Note: the PDK is modified. The flow below ran on IHP SG13G2 with a modified .lib file, in which the cells' delays, pin capacitances and power were randomly rescaled. The results are therefore not those of the original IHP SG13G2. The other PDK files (.lef, .gds, wire RC) are unchanged.

--- src/rtl/fp_round_unit.sv ---
// Single-precision rounding back end: captures an unrounded FU result with G/R/S bits,
// applies the rounding mode over a 4-state FSM and presents the float plus fflags for writeback.
module fp_round_unit #(
  parameter int EXP_W  = 8,
  parameter int MANT_W = 23
) (
  input  logic                      clk_i,
  input  logic                      rst_n_i,
  input  logic                      clk_en_i,
  input  logic                      valid_i,
  input  logic [EXP_W+MANT_W:0]     to_round_unit_i,
  input  logic [2:0]                grs_i,
  input  logic [2:0]                round_mode_i,
  input  logic                      invalid_op_i,
  input  logic                      overflow_i,
  input  logic                      underflow_i,
  input  logic                      div_zero_i,
  output logic                      ready_o,
  output logic [EXP_W+MANT_W:0]     result_o,
  output logic [4:0]                fflags_o,
  output logic                      illegal_rm_o,
  output logic                      valid_o
);
  localparam int W = 1 + EXP_W + MANT_W;
  localparam logic [EXP_W-1:0] EXP_ONES = {EXP_W{1'b1}};
  localparam logic [EXP_W-1:0] EXP_MAXF = {{(EXP_W-1){1'b1}}, 1'b0};
  localparam logic [W-1:0]     QNAN     = {1'b0, EXP_ONES, 1'b1, {(MANT_W-1){1'b0}}};

  typedef enum logic [1:0] {S_IDLE, S_ROUND, S_NORM, S_VALID} state_t;

  typedef struct packed {
    logic              sign;
    logic [EXP_W-1:0]  exp;
    logic [MANT_W-1:0] mant;
    logic [2:0]        grs;
    logic [2:0]        rm;
    logic              nv;
    logic              of;
    logic              uf;
    logic              dz;
  } req_t;

  state_t              state_q, state_d;
  req_t                req_q;
  logic                inc;
  logic [MANT_W+1:0]   sum_d, sum_q;
  logic                carry;
  logic [EXP_W-1:0]    exp_n;
  logic [MANT_W-1:0]   mant_n;
  logic [W-1:0]        inf_res, max_res, ovf_res, res_d;
  logic [4:0]          flags_d;
  logic                illeg_d;

  // FSM: state register / next state / outputs
  always_ff @(posedge clk_i or negedge rst_n_i) begin
    if (!rst_n_i)      state_q <= S_IDLE;
    else if (clk_en_i) state_q <= state_d;
  end

  always_comb begin
    state_d = state_q;
    case (state_q)
      S_IDLE:  if (valid_i) state_d = S_ROUND;
      S_ROUND: state_d = S_NORM;
      S_NORM:  state_d = S_VALID;
      default: state_d = S_IDLE;
    endcase
  end

  always_comb begin
    ready_o = (state_q == S_IDLE);
    valid_o = (state_q == S_VALID);
  end

  always_ff @(posedge clk_i or negedge rst_n_i) begin
    if (!rst_n_i)
      req_q <= '0;
    else if (clk_en_i && state_q == S_IDLE && valid_i)
      req_q <= {to_round_unit_i, grs_i, round_mode_i, invalid_op_i, overflow_i, underflow_i, div_zero_i};
  end

  // Round-up decision and significand add, implicit one included
  always_comb begin
    inc = 1'b0;
    case (req_q.rm)
      3'd0:    inc = req_q.grs[2] & (req_q.grs[1] | req_q.grs[0] | req_q.mant[0]);
      3'd2:    inc = req_q.sign & (|req_q.grs);
      3'd3:    inc = ~req_q.sign & (|req_q.grs);
      3'd4:    inc = req_q.grs[2];
      default: inc = 1'b0;
    endcase
    sum_d = {1'b0, 1'b1, req_q.mant} + {{(MANT_W+1){1'b0}}, inc};
  end

  always_ff @(posedge clk_i or negedge rst_n_i) begin
    if (!rst_n_i)                            sum_q <= '0;
    else if (clk_en_i && state_q == S_ROUND) sum_q <= sum_d;
  end

  // Renormalise on carry-out; the shifted-out bits are all zero in that case
  always_comb begin
    carry   = sum_q[MANT_W+1];
    exp_n   = req_q.exp + {{(EXP_W-1){1'b0}}, carry};
    mant_n  = carry ? sum_q[MANT_W:1] : sum_q[MANT_W-1:0];
    inf_res = {req_q.sign, EXP_ONES, {MANT_W{1'b0}}};
    max_res = {req_q.sign, EXP_MAXF, {MANT_W{1'b1}}};
    case (req_q.rm)
      3'd1:    ovf_res = max_res;
      3'd2:    ovf_res = req_q.sign ? inf_res : max_res;
      3'd3:    ovf_res = req_q.sign ? max_res : inf_res;
      default: ovf_res = inf_res;
    endcase

    res_d   = {req_q.sign, exp_n, mant_n};
    flags_d = {4'b0000, |req_q.grs};
    illeg_d = 1'b0;
    if (req_q.rm > 3'd4) begin
      res_d = QNAN; flags_d = 5'b10000; illeg_d = 1'b1;
    end else if (req_q.nv) begin
      res_d = QNAN; flags_d = 5'b10000;
    end else if (req_q.of) begin
      res_d = ovf_res; flags_d = 5'b00101;
    end else if (req_q.uf) begin
      res_d = '0; flags_d = 5'b00011;
    end else if (req_q.dz) begin
      res_d = {req_q.sign, req_q.exp, req_q.mant}; flags_d = 5'b01000;
    end else if (req_q.exp == EXP_ONES) begin
      res_d   = (|req_q.mant) ? QNAN : {req_q.sign, req_q.exp, req_q.mant};
      flags_d = '0;
    end else if (req_q.exp == '0) begin
      // no denormal output: flush to signed zero, true zero passes unchanged
      res_d   = {req_q.sign, {(W-1){1'b0}}};
      flags_d = (|req_q.mant) ? 5'b00011 : 5'b00000;
    end else if (exp_n == EXP_ONES) begin
      res_d = ovf_res; flags_d = 5'b00101;
    end
  end

  always_ff @(posedge clk_i or negedge rst_n_i) begin
    if (!rst_n_i) begin
      result_o     <= '0;
      fflags_o     <= '0;
      illegal_rm_o <= 1'b0;
    end else if (clk_en_i && state_q == S_NORM) begin
      result_o     <= res_d;
      fflags_o     <= flags_d;
      illegal_rm_o <= illeg_d;
    end
  end

endmodule
--- config.mk ---
export PLATFORM = ihp-sg13g2
export DESIGN_NAME = fp_round_unit
export DESIGN_NICKNAME = d
export VERILOG_FILES = /design/src/rtl/fp_round_unit.sv
export SDC_FILE = /design/constraint.sdc
export NUM_CORES = 1
export LEC_CHECK = 0
export ABC_AREA = 1
export BUFFER_PORTS_ARGS = -buffer_cell sg13g2_buf_2
export CAP_MARGIN = 20
export CORE_MARGIN = 24
export CORE_UTILIZATION = 50
export DETAILED_ROUTE_END_ITERATION = 7
export GPL_ROUTABILITY_DRIVEN = 0
export LIB_FILES = /design/modified/sg13g2_stdcell_typ_1p20V_25C.lib
export PLACE_DENSITY = 0.72
export REMOVE_ABC_BUFFERS = 1
export SYNTH_ARGS = -nofsm -noshare
export SYNTH_HDL_FRONTEND = slang
export SYNTH_SLANG_ARGS = --single-unit
--- constraint.sdc ---
create_clock -name clk_i -period 4.7 [get_ports clk_i]
set_input_delay 0.47 -clock clk_i [delete_from_list [all_inputs] [get_ports clk_i]]
set_output_delay 0.47 -clock clk_i [all_outputs]
set_load 0.01 [all_outputs]
--- ihp-sg13g2_excerpts/config.mk ---
# Excerpt of ihp-sg13g2/config.mk
# A value set with ?= is a default, which the design's own settings replace.
export DONT_USE_CELLS += \
sg13g2_lgcp_1 \
sg13g2_sighold \
sg13g2_slgcp_1 \
sg13g2_dfrbp_2
export CORE_MARGIN ?= 17.5
export PLACE_DENSITY ?= 0.65
export MIN_ROUTING_LAYER    ?= Metal2
export MAX_ROUTING_LAYER    ?= Metal5
--- ihp-sg13g2_excerpts/tech.lef ---
# Excerpt of ihp-sg13g2/lef/sg13g2_tech.lef
LAYER Metal1
  TYPE ROUTING ;
  DIRECTION HORIZONTAL ;
  PITCH 0.42 ;
  WIDTH 0.16 ;
END Metal1
LAYER Metal2
  TYPE ROUTING ;
  DIRECTION VERTICAL ;
  PITCH 0.48 ;
  WIDTH 0.20 ;
END Metal2
LAYER Metal3
  TYPE ROUTING ;
  DIRECTION HORIZONTAL ;
  PITCH 0.42 ;
  WIDTH 0.20 ;
END Metal3
LAYER Metal4
  TYPE ROUTING ;
  DIRECTION VERTICAL ;
  PITCH 0.48 ;
  WIDTH 0.20 ;
END Metal4
LAYER Metal5
  TYPE ROUTING ;
  DIRECTION HORIZONTAL ;
  PITCH 0.42 ;
  WIDTH 0.20 ;
END Metal5
# Excerpt of ihp-sg13g2/lef/sg13g2_stdcell.lef
SITE CoreSite
  CLASS CORE ;
  SIZE 0.48 BY 3.78 ;
END CoreSite
--- ihp-sg13g2_excerpts/setRC.tcl ---
# Excerpt of ihp-sg13g2/setRC.tcl
# kohm/um and pF/um, for estimates until the routed wires are extracted.
set_layer_rc -layer Metal2 -resistance 2.53519E-03 -capacitance 1.69121E-04
set_layer_rc -layer Metal3 -resistance 1.54329E-03 -capacitance 1.82832E-04
set_layer_rc -layer Metal4 -resistance 6.31424E-04 -capacitance 1.66454E-04
set_layer_rc -layer Metal5 -resistance 6.84051E-04 -capacitance 8.57431E-05
set_wire_rc -signal -resistance 2.07259E-03 -capacitance 1.73072E-04
set_wire_rc -clock -resistance 2.48603E-03 -capacitance 1.44812E-04
--- ihp-sg13g2_excerpts/modified/cells.lib ---
/* Modified .lib (not the original IHP SG13G2 values) */
/* Excerpt of the modified library that the flow read. It holds, for a selection of cell families,
   the type with the most instances after synthesis (run 1). Some cells of the worst setup path
   after layout (run 1) are included. Some of that path's arcs have their delay table, with only the
   index points near the path's slews and loads. The other tables are samples, cut to their first
   index points. Everything else is left out. */
/* /design/modified/sg13g2_stdcell_typ_1p20V_25C.lib (modified) */
library (sg13g2_stdcell_typ_1p20V_25C) {
  delay_model : table_lookup;
  capacitive_load_unit (1,pf);
  leakage_power_unit : "1pW";
  time_unit : "1ns";
  voltage_unit : "1V";
  nom_voltage : 1.2;
  power_lut_template (POWER_7x7ds1) {
    variable_1 : input_transition_time;
    variable_2 : total_output_net_capacitance;
  }
  lu_table_template (TIMING_DELAY_7x7ds1) {
    variable_1 : input_net_transition;
    variable_2 : total_output_net_capacitance;
  }
  power_lut_template (passive_POWER_7x1ds1) {
    variable_1 : input_transition_time;
  }
  cell (sg13g2_a21o_1) {
    area : 12.7008;
    cell_leakage_power : 205.785;
    pin (X) {
      direction : "output";
      function : "((A1*A2)+B1)";
      timing () {
        related_pin : "A1";
        timing_sense : positive_unate;
        timing_type : combinational;
        cell_rise (TIMING_DELAY_7x7ds1) {
          index_1 ("0.0186, 0.0966");
          index_2 ("0.001, 0.0234");
          values ( \
            "0.0638073, 0.119653", \
            "0.092148, 0.148093" \
          );
        }
      }
    }
    pin (A1) {
      direction : "input";
      capacitance : 0.00369591;
    }
    pin (A2) {
      direction : "input";
      capacitance : 0.00381798;
    }
    pin (B1) {
      direction : "input";
      capacitance : 0.00357902;
    }
  }
  cell (sg13g2_buf_1) {
    area : 7.2576;
    cell_leakage_power : 155.547;
    pin (X) {
      direction : "output";
      function : "A";
      timing () {
        related_pin : "A";
        timing_sense : positive_unate;
        timing_type : combinational;
        cell_rise (TIMING_DELAY_7x7ds1) {
          index_1 ("0.0186, 0.0966");
          index_2 ("0.001, 0.0234, 0.039");
          values ( \
            "0.0347906, 0.0807205, 0.111224", \
            "0.058082, 0.10446, 0.135012" \
          );
        }
      }
    }
    pin (A) {
      direction : "input";
      capacitance : 0.00298767;
    }
  }
  cell (sg13g2_dfrbpq_1) {
    area : 48.9888;
    cell_leakage_power : 857.667;
    pin (Q) {
      direction : "output";
      function : "IQ";
      timing () {
        related_pin : "CLK";
        timing_sense : non_unate;
        timing_type : rising_edge;
        cell_rise (TIMING_DELAY_7x7ds1) {
          index_1 ("0.0186, 0.0966");
          index_2 ("0.0234, 0.039");
          values ( \
            "0.201616, 0.241034", \
            "0.236329, 0.275852" \
          );
        }
      }
    }
    pin (CLK) {
      direction : "input";
      capacitance : 0.00265889;
      internal_power () {
        rise_power (passive_POWER_7x1ds1) {
          index_1 ("0.0186, 0.0966, 0.174");
          values ( \
            "0.00662808, 0.0063963, 0.00641214" \
          );
        }
      }
    }
    pin (D) {
      direction : "input";
      capacitance : 0.00136284;
    }
    pin (RESET_B) {
      direction : "input";
      capacitance : 0.00488319;
    }
    ff (IQ,IQN) {
      clear : "RESET_B'";
      clocked_on : "CLK";
      next_state : "D";
    }
  }
  cell (sg13g2_inv_1) {
    area : 5.4432;
    cell_leakage_power : 144.907;
    pin (Y) {
      direction : "output";
      function : "!(A)";
    }
    pin (A) {
      direction : "input";
      capacitance : 0.00321154;
    }
  }
  cell (sg13g2_inv_2) {
    area : 7.2576;
    pin (Y) {
      direction : "output";
      function : "!(A)";
      timing () {
        related_pin : "A";
        timing_sense : negative_unate;
        timing_type : combinational;
        cell_rise (TIMING_DELAY_7x7ds1) {
          index_1 ("0.0966, 0.174, 0.3294, 0.6408");
          index_2 ("0.001, 0.0468");
          values ( \
            "0.0222179, 0.0836326", \
            "0.0272755, 0.105669", \
            "0.033313, 0.139977", \
            "0.0401037, 0.189458" \
          );
        }
      }
    }
    pin (A) {
      direction : "input";
      capacitance : 0.00635587;
    }
  }
  cell (sg13g2_mux2_1) {
    area : 18.144;
    cell_leakage_power : 332.558;
    pin (X) {
      direction : "output";
      function : "(!S*A0)+(S*A1)";
      timing () {
        related_pin : "A0";
        timing_sense : positive_unate;
        timing_type : combinational;
        cell_rise (TIMING_DELAY_7x7ds1) {
          index_1 ("0.0186, 0.0966, 0.174");
          index_2 ("0.001, 0.0234");
          values ( \
            "0.0940926, 0.1782", \
            "0.136389, 0.220893", \
            "0.165171, 0.250739" \
          );
        }
      }
    }
    pin (A0) {
      direction : "input";
      capacitance : 0.00400399;
    }
    pin (A1) {
      direction : "input";
      capacitance : 0.00415384;
    }
    pin (S) {
      direction : "input";
      capacitance : 0.00727245;
    }
  }
  cell (sg13g2_nand2_1) {
    area : 7.2576;
    cell_leakage_power : 169.803;
    pin (Y) {
      direction : "output";
      function : "!(A*B)";
      internal_power () {
        related_pin : "B";
        rise_power (POWER_7x7ds1) {
          index_1 ("0.0186, 0.0966, 0.174");
          index_2 ("0.001, 0.0234, 0.039");
          values ( \
            "0.00147698, 0.00158869, 0.00157", \
            "0.00136147, 0.00148561, 0.00148955", \
            "0.00144956, 0.00143892, 0.00146702" \
          );
        }
      }
    }
    pin (A) {
      direction : "input";
      capacitance : 0.00305909;
    }
    pin (B) {
      direction : "input";
      capacitance : 0.00315681;
    }
  }
  cell (sg13g2_nand2_2) {
    area : 10.8864;
    pin (Y) {
      direction : "output";
      function : "!(A*B)";
      timing () {
        related_pin : "B";
        timing_sense : negative_unate;
        timing_type : combinational;
        cell_rise (TIMING_DELAY_7x7ds1) {
          index_1 ("0.0186, 0.0966");
          index_2 ("0.001, 0.0468");
          values ( \
            "0.0172289, 0.0632273", \
            "0.0341409, 0.0934528" \
          );
        }
      }
    }
    pin (A) {
      direction : "input";
      capacitance : 0.00592712;
    }
    pin (B) {
      direction : "input";
      capacitance : 0.00605592;
    }
  }
  cell (sg13g2_nand2b_2) {
    area : 14.5152;
    pin (Y) {
      direction : "output";
      function : "!(!A_N*B)";
      timing () {
        related_pin : "B";
        timing_sense : negative_unate;
        timing_type : combinational;
        cell_fall (TIMING_DELAY_7x7ds1) {
          index_1 ("0.0186, 0.0966");
          index_2 ("0.001, 0.0468");
          values ( \
            "0.0192475, 0.0903672", \
            "0.0339839, 0.119263" \
          );
        }
      }
    }
    pin (A_N) {
      direction : "input";
      capacitance : 0.00233166;
    }
    pin (B) {
      direction : "input";
      capacitance : 0.0059526;
    }
  }
  cell (sg13g2_nor2b_2) {
    area : 12.7008;
    cell_leakage_power : 321.976;
    pin (Y) {
      direction : "output";
      function : "!(A+!B_N)";
      timing () {
        related_pin : "A";
        timing_sense : negative_unate;
        timing_type : combinational;
        cell_rise (TIMING_DELAY_7x7ds1) {
          index_1 ("0.0186, 0.0966");
          index_2 ("0.001, 0.0468, 0.078");
          values ( \
            "0.0353302, 0.191956, 0.295656", \
            "0.0590011, 0.232579, 0.336441" \
          );
        }
      }
    }
    pin (A) {
      direction : "input";
      capacitance : 0.00708956;
    }
    pin (B_N) {
      direction : "input";
      capacitance : 0.00335059;
    }
  }
  cell (sg13g2_o21ai_1) {
    area : 9.072;
    cell_leakage_power : 189.96;
    pin (Y) {
      direction : "output";
      function : "!((A1+A2)*B1)";
      timing () {
        related_pin : "A1";
        timing_sense : negative_unate;
        timing_type : combinational;
        cell_rise (TIMING_DELAY_7x7ds1) {
          index_1 ("0.0186, 0.0966");
          index_2 ("0.001, 0.0234, 0.039");
          values ( \
            "0.0842203, 0.28177, 0.41704", \
            "0.120139, 0.3226, 0.458227" \
          );
        }
      }
      internal_power () {
        related_pin : "B1";
        rise_power (POWER_7x7ds1) {
          index_1 ("0.0186, 0.0966");
          index_2 ("0.001, 0.0234, 0.039");
          values ( \
            "0.0009839, 0.00128227, 0.00127784", \
            "0.000894797, 0.00114514, 0.00116778" \
          );
        }
      }
    }
    pin (A1) {
      direction : "input";
      capacitance : 0.00441673;
    }
    pin (A2) {
      direction : "input";
      capacitance : 0.00437619;
    }
    pin (B1) {
      direction : "input";
      capacitance : 0.00420462;
    }
  }
  cell (sg13g2_or4_1) {
    area : 14.5152;
    cell_leakage_power : 196.092;
    pin (X) {
      direction : "output";
      function : "(A+B+C+D)";
      timing () {
        related_pin : "A";
        timing_sense : positive_unate;
        timing_type : combinational;
        cell_rise (TIMING_DELAY_7x7ds1) {
          index_1 ("0.0186, 0.0966, 0.174");
          index_2 ("0.001, 0.0234, 0.039");
          values ( \
            "0.048636, 0.0987775, 0.130591", \
            "0.0796536, 0.129685, 0.161509", \
            "0.101087, 0.152008, 0.183716" \
          );
        }
      }
    }
    pin (A) {
      direction : "input";
      capacitance : 0.00287251;
    }
    pin (B) {
      direction : "input";
      capacitance : 0.00277184;
    }
    pin (C) {
      direction : "input";
      capacitance : 0.00273547;
    }
    pin (D) {
      direction : "input";
      capacitance : 0.00264434;
    }
  }
  cell (sg13g2_xnor2_1) {
    area : 14.5152;
    cell_leakage_power : 247.354;
    pin (Y) {
      direction : "output";
      function : "!(A^B)";
      timing () {
        related_pin : "A";
        timing_sense : non_unate;
        timing_type : combinational;
        cell_rise (TIMING_DELAY_7x7ds1) {
          index_1 ("0.0186, 0.0966");
          index_2 ("0.001, 0.0234");
          values ( \
            "0.0451488, 0.154724", \
            "0.0680084, 0.181424" \
          );
        }
      }
    }
    pin (A) {
      direction : "input";
      capacitance : 0.00685858;
    }
    pin (B) {
      direction : "input";
      capacitance : 0.00620774;
    }
  }
}
# results with the modified .lib
* Yosys cells after proc, flatten, opt, wreduce, memory -nomap -nowiden *
Index checks and enable logic that the tools add are counted.

word-level totals
  register bits = 107
  logic and storage cells = 69
  bits of input ports = 46

operators by class
  bitwise operators = 6
  multiplexer cells = 26
  magnitude comparators = 1
  $add $sub $neg = 2
  eq/ne operators = 10
  reductions and logical operators = 10

operators by type and width
  cell                count
  $mux 32             11
  $pmux 32 s3         1
  $add 24x1->25       1
  $mux 23             1
  $reduce_or 23->1    1
  $eq 8x8->1 const B  2
  $mux 4              3
  $mux 5              2
  $mux 3              3
  $add 8x1->8         1
  $logic_not 8->1     1
  $eq 3x2->1 const B  2
  $pmux 2 s3          1
  $eq 2x2->1 const B  2
  $logic_and 1x1->1   4
  $mux 2              2
  $pmux 1 s4          1
  $and 1x1->1         3
  $eq 3x1->1 const B  1
  $eq 3x3->1 const B  1
  $gt 3x3->1 const B  1
  $logic_not 3->1     1
  $reduce_or 3->1     1
  $eq 2x1->1 const B  1
  6 further kinds     7

* Logic depth before layout (Yosys ltp) *
Gate-level depths: netlist (run 1).

  depth in word-level cells = 10
  depth in mapped cells = 22

* Worst setup path after synthesis (run 1) *
No wires, ideal clock.

  path kind = reg-to-reg
  from = reg req_q[10] (netlist bit)
  to = reg sum_q[22]
  arrival time = 1.358 ns
  stages on the path, launching flop included = 22
  clock period less this slack = 1.463 ns
  slack = 3.237 ns
  cells stage by stage = dfrbpq_1 > inv_2 > nand2_1 > inv_1 > nand2b_2 > nand2b_2 > nand2_2 > nand4_1 > inv_2 > nand4_1 > inv_2 > nand4_1 > inv_2 > nand4_1 > inv_2 > nand4_1 > inv_2 > nand4_1 > nand2_2 > nand2_2 > nand2_1 > nand2_2

between the ends
  cells in the longest elaborated chain, start to end = 4

ends and longest elaborated chain
  what                      line  RTL
  start: declaration        44    req_t req_q;
  start signal: assignment  79    req_q <= {to_round_unit_i, grs_i, round_mode_i, invalid_op_i, overflow_i, underflow_i, div_zero_i};
  $or 1x1->1                86    3'd0: inc = req_q.grs[2] & (req_q.grs[1] | req_q.grs[0] | req_q.mant[0]);
  $and 1x1->1               86
  $pmux 1 s4                85    case (req_q.rm)
  $add 24x1->25 (*)         92    sum_d = {1'b0, 1'b1, req_q.mant} + {{(MANT_W+1){1'b0}}, inc};
  end signal: assignment    97    else if (clk_en_i && state_q == S_ROUND) sum_q <= sum_d;
  end: declaration          46    logic [MANT_W+1:0] sum_d, sum_q;

Mark *: on every way between the ends. The rest lies on a longest branch, timed or not.
A chain may end at the register's enable or synchronous reset.

* Worst setup path after layout (run 1) *
Same ends and word-level chain as after synthesis.

* Cells and area after synthesis (run 1), for the excerpt's cell types *
cells by type
  cell type         count  total area (µm²)
  inv_1             129    702.2
  dfrbpq_1          107    5241.8
  nand2_1           104    754.8
  o21ai_1           103    934.4
  a21o_1            46     584.2
  mux2_1            41     743.9
  buf_1             31     225.0
  inv_2             11     79.8
  nand2_2           7      76.2
  xnor2_1           6      87.1
  nand2b_2          2      29.0
  or4_1             1      14.5
  nor2b_2           1      12.7
  other types (11)  107    1030.6
  total             696    10516.3

* Slew, load and delay along the final worst setup path (run 1) *
With extracted wires. A load is pins plus wire; the timer also models wire resistance, so a delay can differ from the table's value at that load.

start of the path
  path kind = reg-to-reg
  clock arrival at the launching flip-flop = 0.2304 ns

arc by arc
  cell type  timing arc  transitions  wire delay to the input (ns)  input slew (ns)  fanout  load capacitance (pF)  arc delay (ns)
  dfrbpq_1   CLK->Q      rise->rise   0.0000                        0.0203           6       0.0370                 0.2366
  inv_2      A->Y        rise->fall   0.0004                        0.1413           3       0.0141                 0.0443
  nand2_1    B->Y        fall->rise   0.0002                        0.0310           1       0.0038                 0.0272
  inv_1      A->Y        rise->fall   0.0000                        0.0213           1       0.0066                 0.0224
  nand2b_2   B->Y        fall->rise   0.0001                        0.0174           1       0.0075                 0.0205
  nand2b_2   B->Y        rise->fall   0.0001                        0.0230           1       0.0073                 0.0300
  nand2_2    B->Y        fall->rise   0.0001                        0.0260           4       0.0245                 0.0429
  nand4_1    A->Y        rise->fall   0.0004                        0.0443           3       0.0161                 0.1317
  inv_2      A->Y        fall->rise   0.0001                        0.1479           3       0.0125                 0.0437
  nand4_1    A->Y        rise->fall   0.0001                        0.0346           3       0.0150                 0.1226
  inv_2      A->Y        fall->rise   0.0001                        0.1385           3       0.0116                 0.0412
  nand4_1    A->Y        rise->fall   0.0001                        0.0325           4       0.0258                 0.1824
  inv_2      A->Y        fall->rise   0.0003                        0.2142           2       0.0084                 0.0426
  nand4_1    A->Y        rise->fall   0.0001                        0.0354           3       0.0170                 0.1339
  inv_2      A->Y        fall->rise   0.0003                        0.1507           3       0.0142                 0.0468
  nand4_1    A->Y        rise->fall   0.0002                        0.0373           3       0.0183                 0.1418
  inv_2      A->Y        fall->rise   0.0003                        0.1623           4       0.0222                 0.0613
  nand4_1    A->Y        rise->fall   0.0004                        0.0508           3       0.0192                 0.1511
  nand2_2    A->Y        fall->rise   0.0003                        0.1667           2       0.0143                 0.0558
  nand2_2    A->Y        rise->fall   0.0002                        0.0440           2       0.0128                 0.0436
  nand2_1    A->Y        fall->rise   0.0001                        0.0366           1       0.0074                 0.0332
  nand2_2    A->Y        rise->fall   0.0001                        0.0306           1       0.0033                 0.0254

end of the path
  arrival time = 1.9152 ns
  required time = 4.8178 ns
  slack = 2.9026 ns

# results with the modified .lib
==> results.ini, run 1 <==
[worst_setup_path]
cpPeakStageDelay_ns=0.24
critPathCaptureType=register
r2r-end=sum_q[22]$_DFFE_PN0P_
path_cells=inv_2 > nand2_1 > inv_1 > nand2b_2 > nand2b_2 > nand2_2 > nand4_1 > inv_2 > nand4_1 > inv_2 > nand4_1 > inv_2 > nand4_1 > inv_2 > nand4_1 > inv_2 > nand4_1 > nand2_2 > nand2_2 > nand2_1 > nand2_2
crit_path_max_fanout=6
r2r-start=req_q[10]$_DFFE_PN0P_
worstSetupPathType=register to register
startpoint_type=register
regToRegSetupSlack_ns=2.90
cp.required_ns=4.82
ff2ff_path_depth=21
worstPathArrival_ns=1.92
worst_path_max_delay_cell=dfrbpq_1

[floorplanning]
die_area_um2=37300
rows=37
n_tap_cell=0
die_height_um=193
io_pins=86
die_x_um=193
initial_core_util_pct=51.9
coreArea_um2=20300

[synth]
synth_top_area_share_pct=49.8
synth.largest_area_cell=dfrbpq_1
syn-instance-count=696
yosysWarningCount=1
ys_ff_latch=107
syn_area_per_cell_um2=15.1
ys_types=24
ys_seq_area_share_pct=49.8
synthTopCellsByArea=dfrbpq_1 50%, o21ai_1 8.9%, nand2_1 7.2%, mux2_1 7.1%, inv_1 6.7%
syn_area_um2=10500

[drt]
drtIter0Drc=310
ant_nets=0
routed_wl_um=21600
first_pass_iters=5
remaining_drc_errors=0
routedWlPerCell_um=26.2
vias=4957
viasPerCell=6.01

[cts]
clk_path_buf_depth=2
cts_setup_buffers=0
cts_resized=0
clkTransAtPathRegs_ns=0.02
insertion_delay_ns=0.23
hold_buffers=0
numCtsBuffers=17
numClockSinks=107
cts_max_level=4
root_buffer=buf_8
cts_tree=built

[cells_and_area]
antenna_cells=0
fin_util_pct=60.3
nets=868
area_delta_synth_final_pct=16.2
fillers=1096
postLayoutCellArea_um2=12200
drive_above_1_share_pct=15.3

[global_routing]
grt_pass1_wl_um=34200
gr-total-overflow=0
grt_use_total_pct=8.02
grt_max_degree=17
grt_pass1_vias=5145
antenna_found_initial=0

[sta]
drv_slew=0
hold_viol=0
drv_fanout=1
relSlewSlack_pct=86.3
fin_skew_ns=0.0110
tightest_slew_ns=0.342
finalSetupViolCount=0
rsz0062_at_grt=no
finalCritPeriodShare_pct=38.2
setup_tns_ns=0
max_freq_mhz=556
timing.hold.ws_ns=0.258
fin_crit_ns=1.80

[power_and_ir_drop]
power.density_nw_per_um2=262
ir_worst_vdd_mv=8.20
p_leak_nw=1210

[placement]
io_buffers=85
placed_area_um2=11400
dp_hpwl_um=16900

[outcome]
failed_checks=max-fanout violations
outcome=complete, but fails checks

[job]
cap_viol_max_count=0

[hold_path]
hold_depth=2
hold_start=fflags_o[4]$_DFFE_PN0P_
whs_endpoint=fflags_o[4]$_DFFE_PN0P_
min_path_type=register to register

## cell families (layout without fill, tap and decap cells)
| logic type | count (synthesis) | in the layout | share of synthesized area (%) |
|---|---|---|---|
| and+or+nand+nor | 215 | 215 | 17.4 |
| buffers and inverters | 175 | 304 | 10.0 |
| AOI/OAI and AO/OA | 150 | 150 | 14.5 |
| DFF | 107 | 107 | 49.8 |
| muxes | 42 | 42 | 7.26 |
| xor gates and xnor gates | 7 | 7 | 0.966 |
## cell usage in the layout, fill, tap and decap left out, types with 2 or more instances in the layout
cell type,n
a21o_1,46
buf_1,60
buf_16,16
buf_2,85
dfrbpq_1,107
inv_1,129
inv_2,11
inv_4,2
mux2_1,41
nand2_1,104
nand2_2,7
nand2b_1,9
nand2b_2,2
nand3_1,74
nand4_1,15
o21ai_1,103
xnor2_1,6
## sequential cells by signal, summed over array words and instances, names as in the netlist
register	cells
inf_res	1
sum_q	25
req_q	41
fflags_o	5
result_o	32
state_q	2
illegal_rm_o	1
## area by class of cell
cell class | instances | area (µm²) | share of cell area [%]
clock buffer | 22 | 786 | 6.43
multi-input combinational | 414 | 4220 | 34.5
inverter | 142 | 804 | 6.58
sequential | 107 | 5240 | 42.9
timing repair buffer | 140 | 1170 | 9.57
## critical path, delay by kind of cell (launching register included)
kind / cells / cell delay (ns)
DFF: 1 / 0.24
and+or+nand+nor: 14 / 1.13
buffers and inverters: 7 / 0.29
## through the flow
step	power, mW	instances	setup slack (ns)
after floorplan	1.98	663	2.33
after global placement	2.37	803	3.10
after detailed placement	2.42	803	2.95
after CTS	3.23	825	2.93
after global routing	3.44	825	2.71
final	3.21	825	2.90
## synth_stat cells
cell      count
mux2_2        1
inv_2        11
or3_1         1
xor2_1        1
a21o_1       46
nor2b_2       1
nand3_1      74
nand2b_2      2
nand2b_1      9
nand4_1      15
dfrbpq_1    107
mux2_1       41
buf_4         1
o21ai_1     103
nand3b_1      1
or4_1         1
xnor2_1       6
a21oi_1       1
buf_1        31
inv_1       129
nand2_1     104
buf_2         1
nand2_2       7
inv_4         2
## report_power, final
part / switching (mW) / internal (mW)
Sequential: 0.272 / 1.10
Clock: 0.284 / 0.499
Combinational: 0.674 / 0.377
## routing by layer
layer	global-route usage, %	vias to the layer above	wire length (µm)
Metal1	-	2602	-
Metal2	20.8	2206	11500
Metal3	12.1	142	9150
Metal4	0.193	7	938
Metal5	0	-	33
## how the worst max path moves through the flow
stage	slack, ns	depth (start not counted)	endpoint	startpoint
4_1_cts	2.93	21	sum_q[22]$_DFFE_PN0P_	req_q[10]$_DFFE_PN0P_
2_1_floorplan	2.33	2	req_q[4]$_DFFE_PN0P_	valid_i
3_5_place_dp	2.95	21	sum_q[22]$_DFFE_PN0P_	req_q[10]$_DFFE_PN0P_
5_1_grt	2.71	20	sum_q[24]$_DFFE_PN0P_	req_q[10]$_DFFE_PN0P_
3_3_place_gp	3.10	21	sum_q[22]$_DFFE_PN0P_	req_q[10]$_DFFE_PN0P_
6_report	2.90	21	sum_q[22]$_DFFE_PN0P_	req_q[10]$_DFFE_PN0P_
Note: power is estimated with default switching activity, not from simulation.
==> run 2: changes to the inputs <==
- clock period: 4.7 -> 1.7 ns (I/O delays scaled with it)
# results with the modified .lib
==> results.ini, run 2 (synthesis results as in run 1) <==
[cells_and_area]
nets=876
area_delta_synth_final_pct=17.0
top_regs=req_q: 41 flops, result_o: 32 flops, sum_q: 25 flops
antenna_cells=0
largest_register_ffs=41
seqCellArea_um2=5250
drive_above_1_share_pct=16.6
final_cells=833
postLayoutCellArea_um2=12300
layout_commonest_cell=inv_1
multiInputGateArea_um2=4230
layout_common_cells=129 x inv_1, 104 x dfrbpq_1, 103 x nand2_1, 103 x o21ai_1, 93 x buf_2
largest-register=req_q
fillers=1081

[placement]
dp_hpwl_um=16700
io_buffers=85
placed_area_um2=11500
dp.cells=806

[outcome]
outcome=complete, but fails checks
failed_checks=max-fanout violations

[sta]
relSlewSlack_pct=87.6
fin_skew_ns=0.0291
fin_crit_ns=1.61
finalSetupViolCount=0
finalCritPeriodShare_pct=94.5
setup_tns_ns=0
hold_viol=0
tightest_slew_ns=0.311
drv_fanout=1
drv_slew=0
max_freq_mhz=623

[floorplanning]
die_height_um=193
coreArea_um2=20300
io_pins=86
die_x_um=193
initial_core_util_pct=51.9
n_tap_cell=0
rows=37
die_area_um2=37300

[worst_setup_path]
startpoint_type=register
critPathCaptureType=register
r2r-start=req_q[4]$_DFFE_PN0P_
ff2ff_path_depth=21
worstSetupPathType=register to register
crit_path_frequent_cell=nand4_1
cpLargestDelayFamily=simple AND/OR/NAND/NOR gates
worstPathArrival_ns=1.72
crit_buf_inv=8
regToRegSetupSlack_ns=0.09
path_cells=inv_4 > nand3_1 > nand2b_2 > nand2_2 > nand4_1 > inv_2 > nand4_1 > buf_2 > inv_2 > nand4_1 > inv_2 > nand4_1 > inv_2 > nand4_1 > inv_2 > nand4_1 > buf_2 > nand2_2 > nand2_2 > nand2_1 > nand2_2
worst_path_max_delay_cell=dfrbpq_2
cp.required_ns=1.81
r2r-end=sum_q[22]$_DFFE_PN0P_
crit_path_max_fanout=4
cpPeakStageDelay_ns=0.18

[drt]
vias=5030
ant_nets=0
routed_wl_um=21300
viasPerCell=6.04
routedWlPerCell_um=25.6
first_pass_iters=4
remaining_drc_errors=0
drtIter0Drc=346

[hold_path]
hold_start=clk_en_i
hold_depth=2
min_path_type=input pin to register
whs_endpoint=state_q[1]$_DFFE_PN0P_

[global_routing]
grt_pass1_vias=5212
grt_pass1_wl_um=33900
grt_max_degree=17
grt_use_total_pct=7.87
antenna_found_initial=0
gr-total-overflow=0

[power_and_ir_drop]
ir_worst_vdd_mv=12.1
power.density_nw_per_um2=720
total_power_mw=8.86
p_leak_nw=1210

[cts]
root_buffer=buf_8
clk_path_buf_depth=2
numClockSinks=107
numCtsBuffers=17
cts_max_level=4
clkTransAtPathRegs_ns=0.02
hold_buffers=0
cts_tree=built
insertion_delay_ns=0.24

[job]
cap_viol_max_count=0

[run 2: worst max path at each step]
| stage | startpoint | slack (ns) | endpoint | depth (start not counted) |
|---|---|---|---|---|
| final | req_q[4]$_DFFE_PN0P_ | 0.09 | sum_q[22]$_DFFE_PN0P_ | 21 |
| after global routing | inf_res[31]$_DFFE_PN0P_ | -0.04 | sum_q[22]$_DFFE_PN0P_ | 22 |
| after CTS | req_q[4]$_DFFE_PN0P_ | 0.07 | sum_q[22]$_DFFE_PN0P_ | 19 |
| after detailed placement | req_q[10]$_DFFE_PN0P_ | 0.09 | sum_q[22]$_DFFE_PN0P_ | 21 |
| after global placement | req_q[10]$_DFFE_PN0P_ | 0.16 | sum_q[22]$_DFFE_PN0P_ | 21 |
| after floorplan | state_q[0]$_DFFE_PN0P_ | -0.50 | req_q[4]$_DFFE_PN0P_ | 5 |
[run 2: metrics by stage]
step / utilization (%) / setup slack (ns) / hold WS [ns]
final: 60.7 / 0.0943 / 0.111
after global routing: 60.7 / -0.0360 / 0.0455
after CTS: 60.5 / 0.0665 / 0.0967
after detailed placement: 56.6 / 0.0942 / 0.247
after global placement: 56.6 / 0.162 / 0.243
after floorplan: - / -0.497 / 0.243
[run 2: repair_timing]
item	4_1_cts	5_1_grt
endpoints found under the setup margin	0	6
setup buffers	0	5
gates resized for setup	0	4
[run 2: area by class of cell]
class	instances	share of cell area, %
clock buffers	22	6.38
inverters	142	6.53
multi-input cells	414	34.3
flip-flops and latches	107	42.6
repair buffers	148	10.1
[run 2: power breakdown]
part | total (mW) | internal [mW] | switching (mW)
sequential | 3.78 | 3.04 | 0.742
clock | 2.17 | 1.38 | 0.787
combinational | 2.90 | 1.05 | 1.85
[run 2: per-layer routing]
layer   GRT usage [%]  up-vias  share of wire [%]  wire [µm]
Metal1              -     2617                  -          -
Metal2           20.1     2265                 53      11300
Metal3           12.2      144                 43       9210
Metal4          0.109        4                3.7        779
Metal5              0        -              0.056         12
[run 2: worst reg2reg max path: stages (launching register included)]
cell	delay, ns
dfrbpq_2	0.18
inv_4	0.02
nand3_1	0.05
nand2b_2	0.08
nand2_2	0.04
nand4_1	0.13
inv_2	0.04
nand4_1	0.07
buf_2	0.07
inv_2	0.02
nand4_1	0.10
inv_2	0.04
nand4_1	0.14
inv_2	0.05
nand4_1	0.12
inv_2	0.05
nand4_1	0.07
buf_2	0.08
nand2_2	0.03
nand2_2	0.04
nand2_1	0.03
nand2_2	0.03
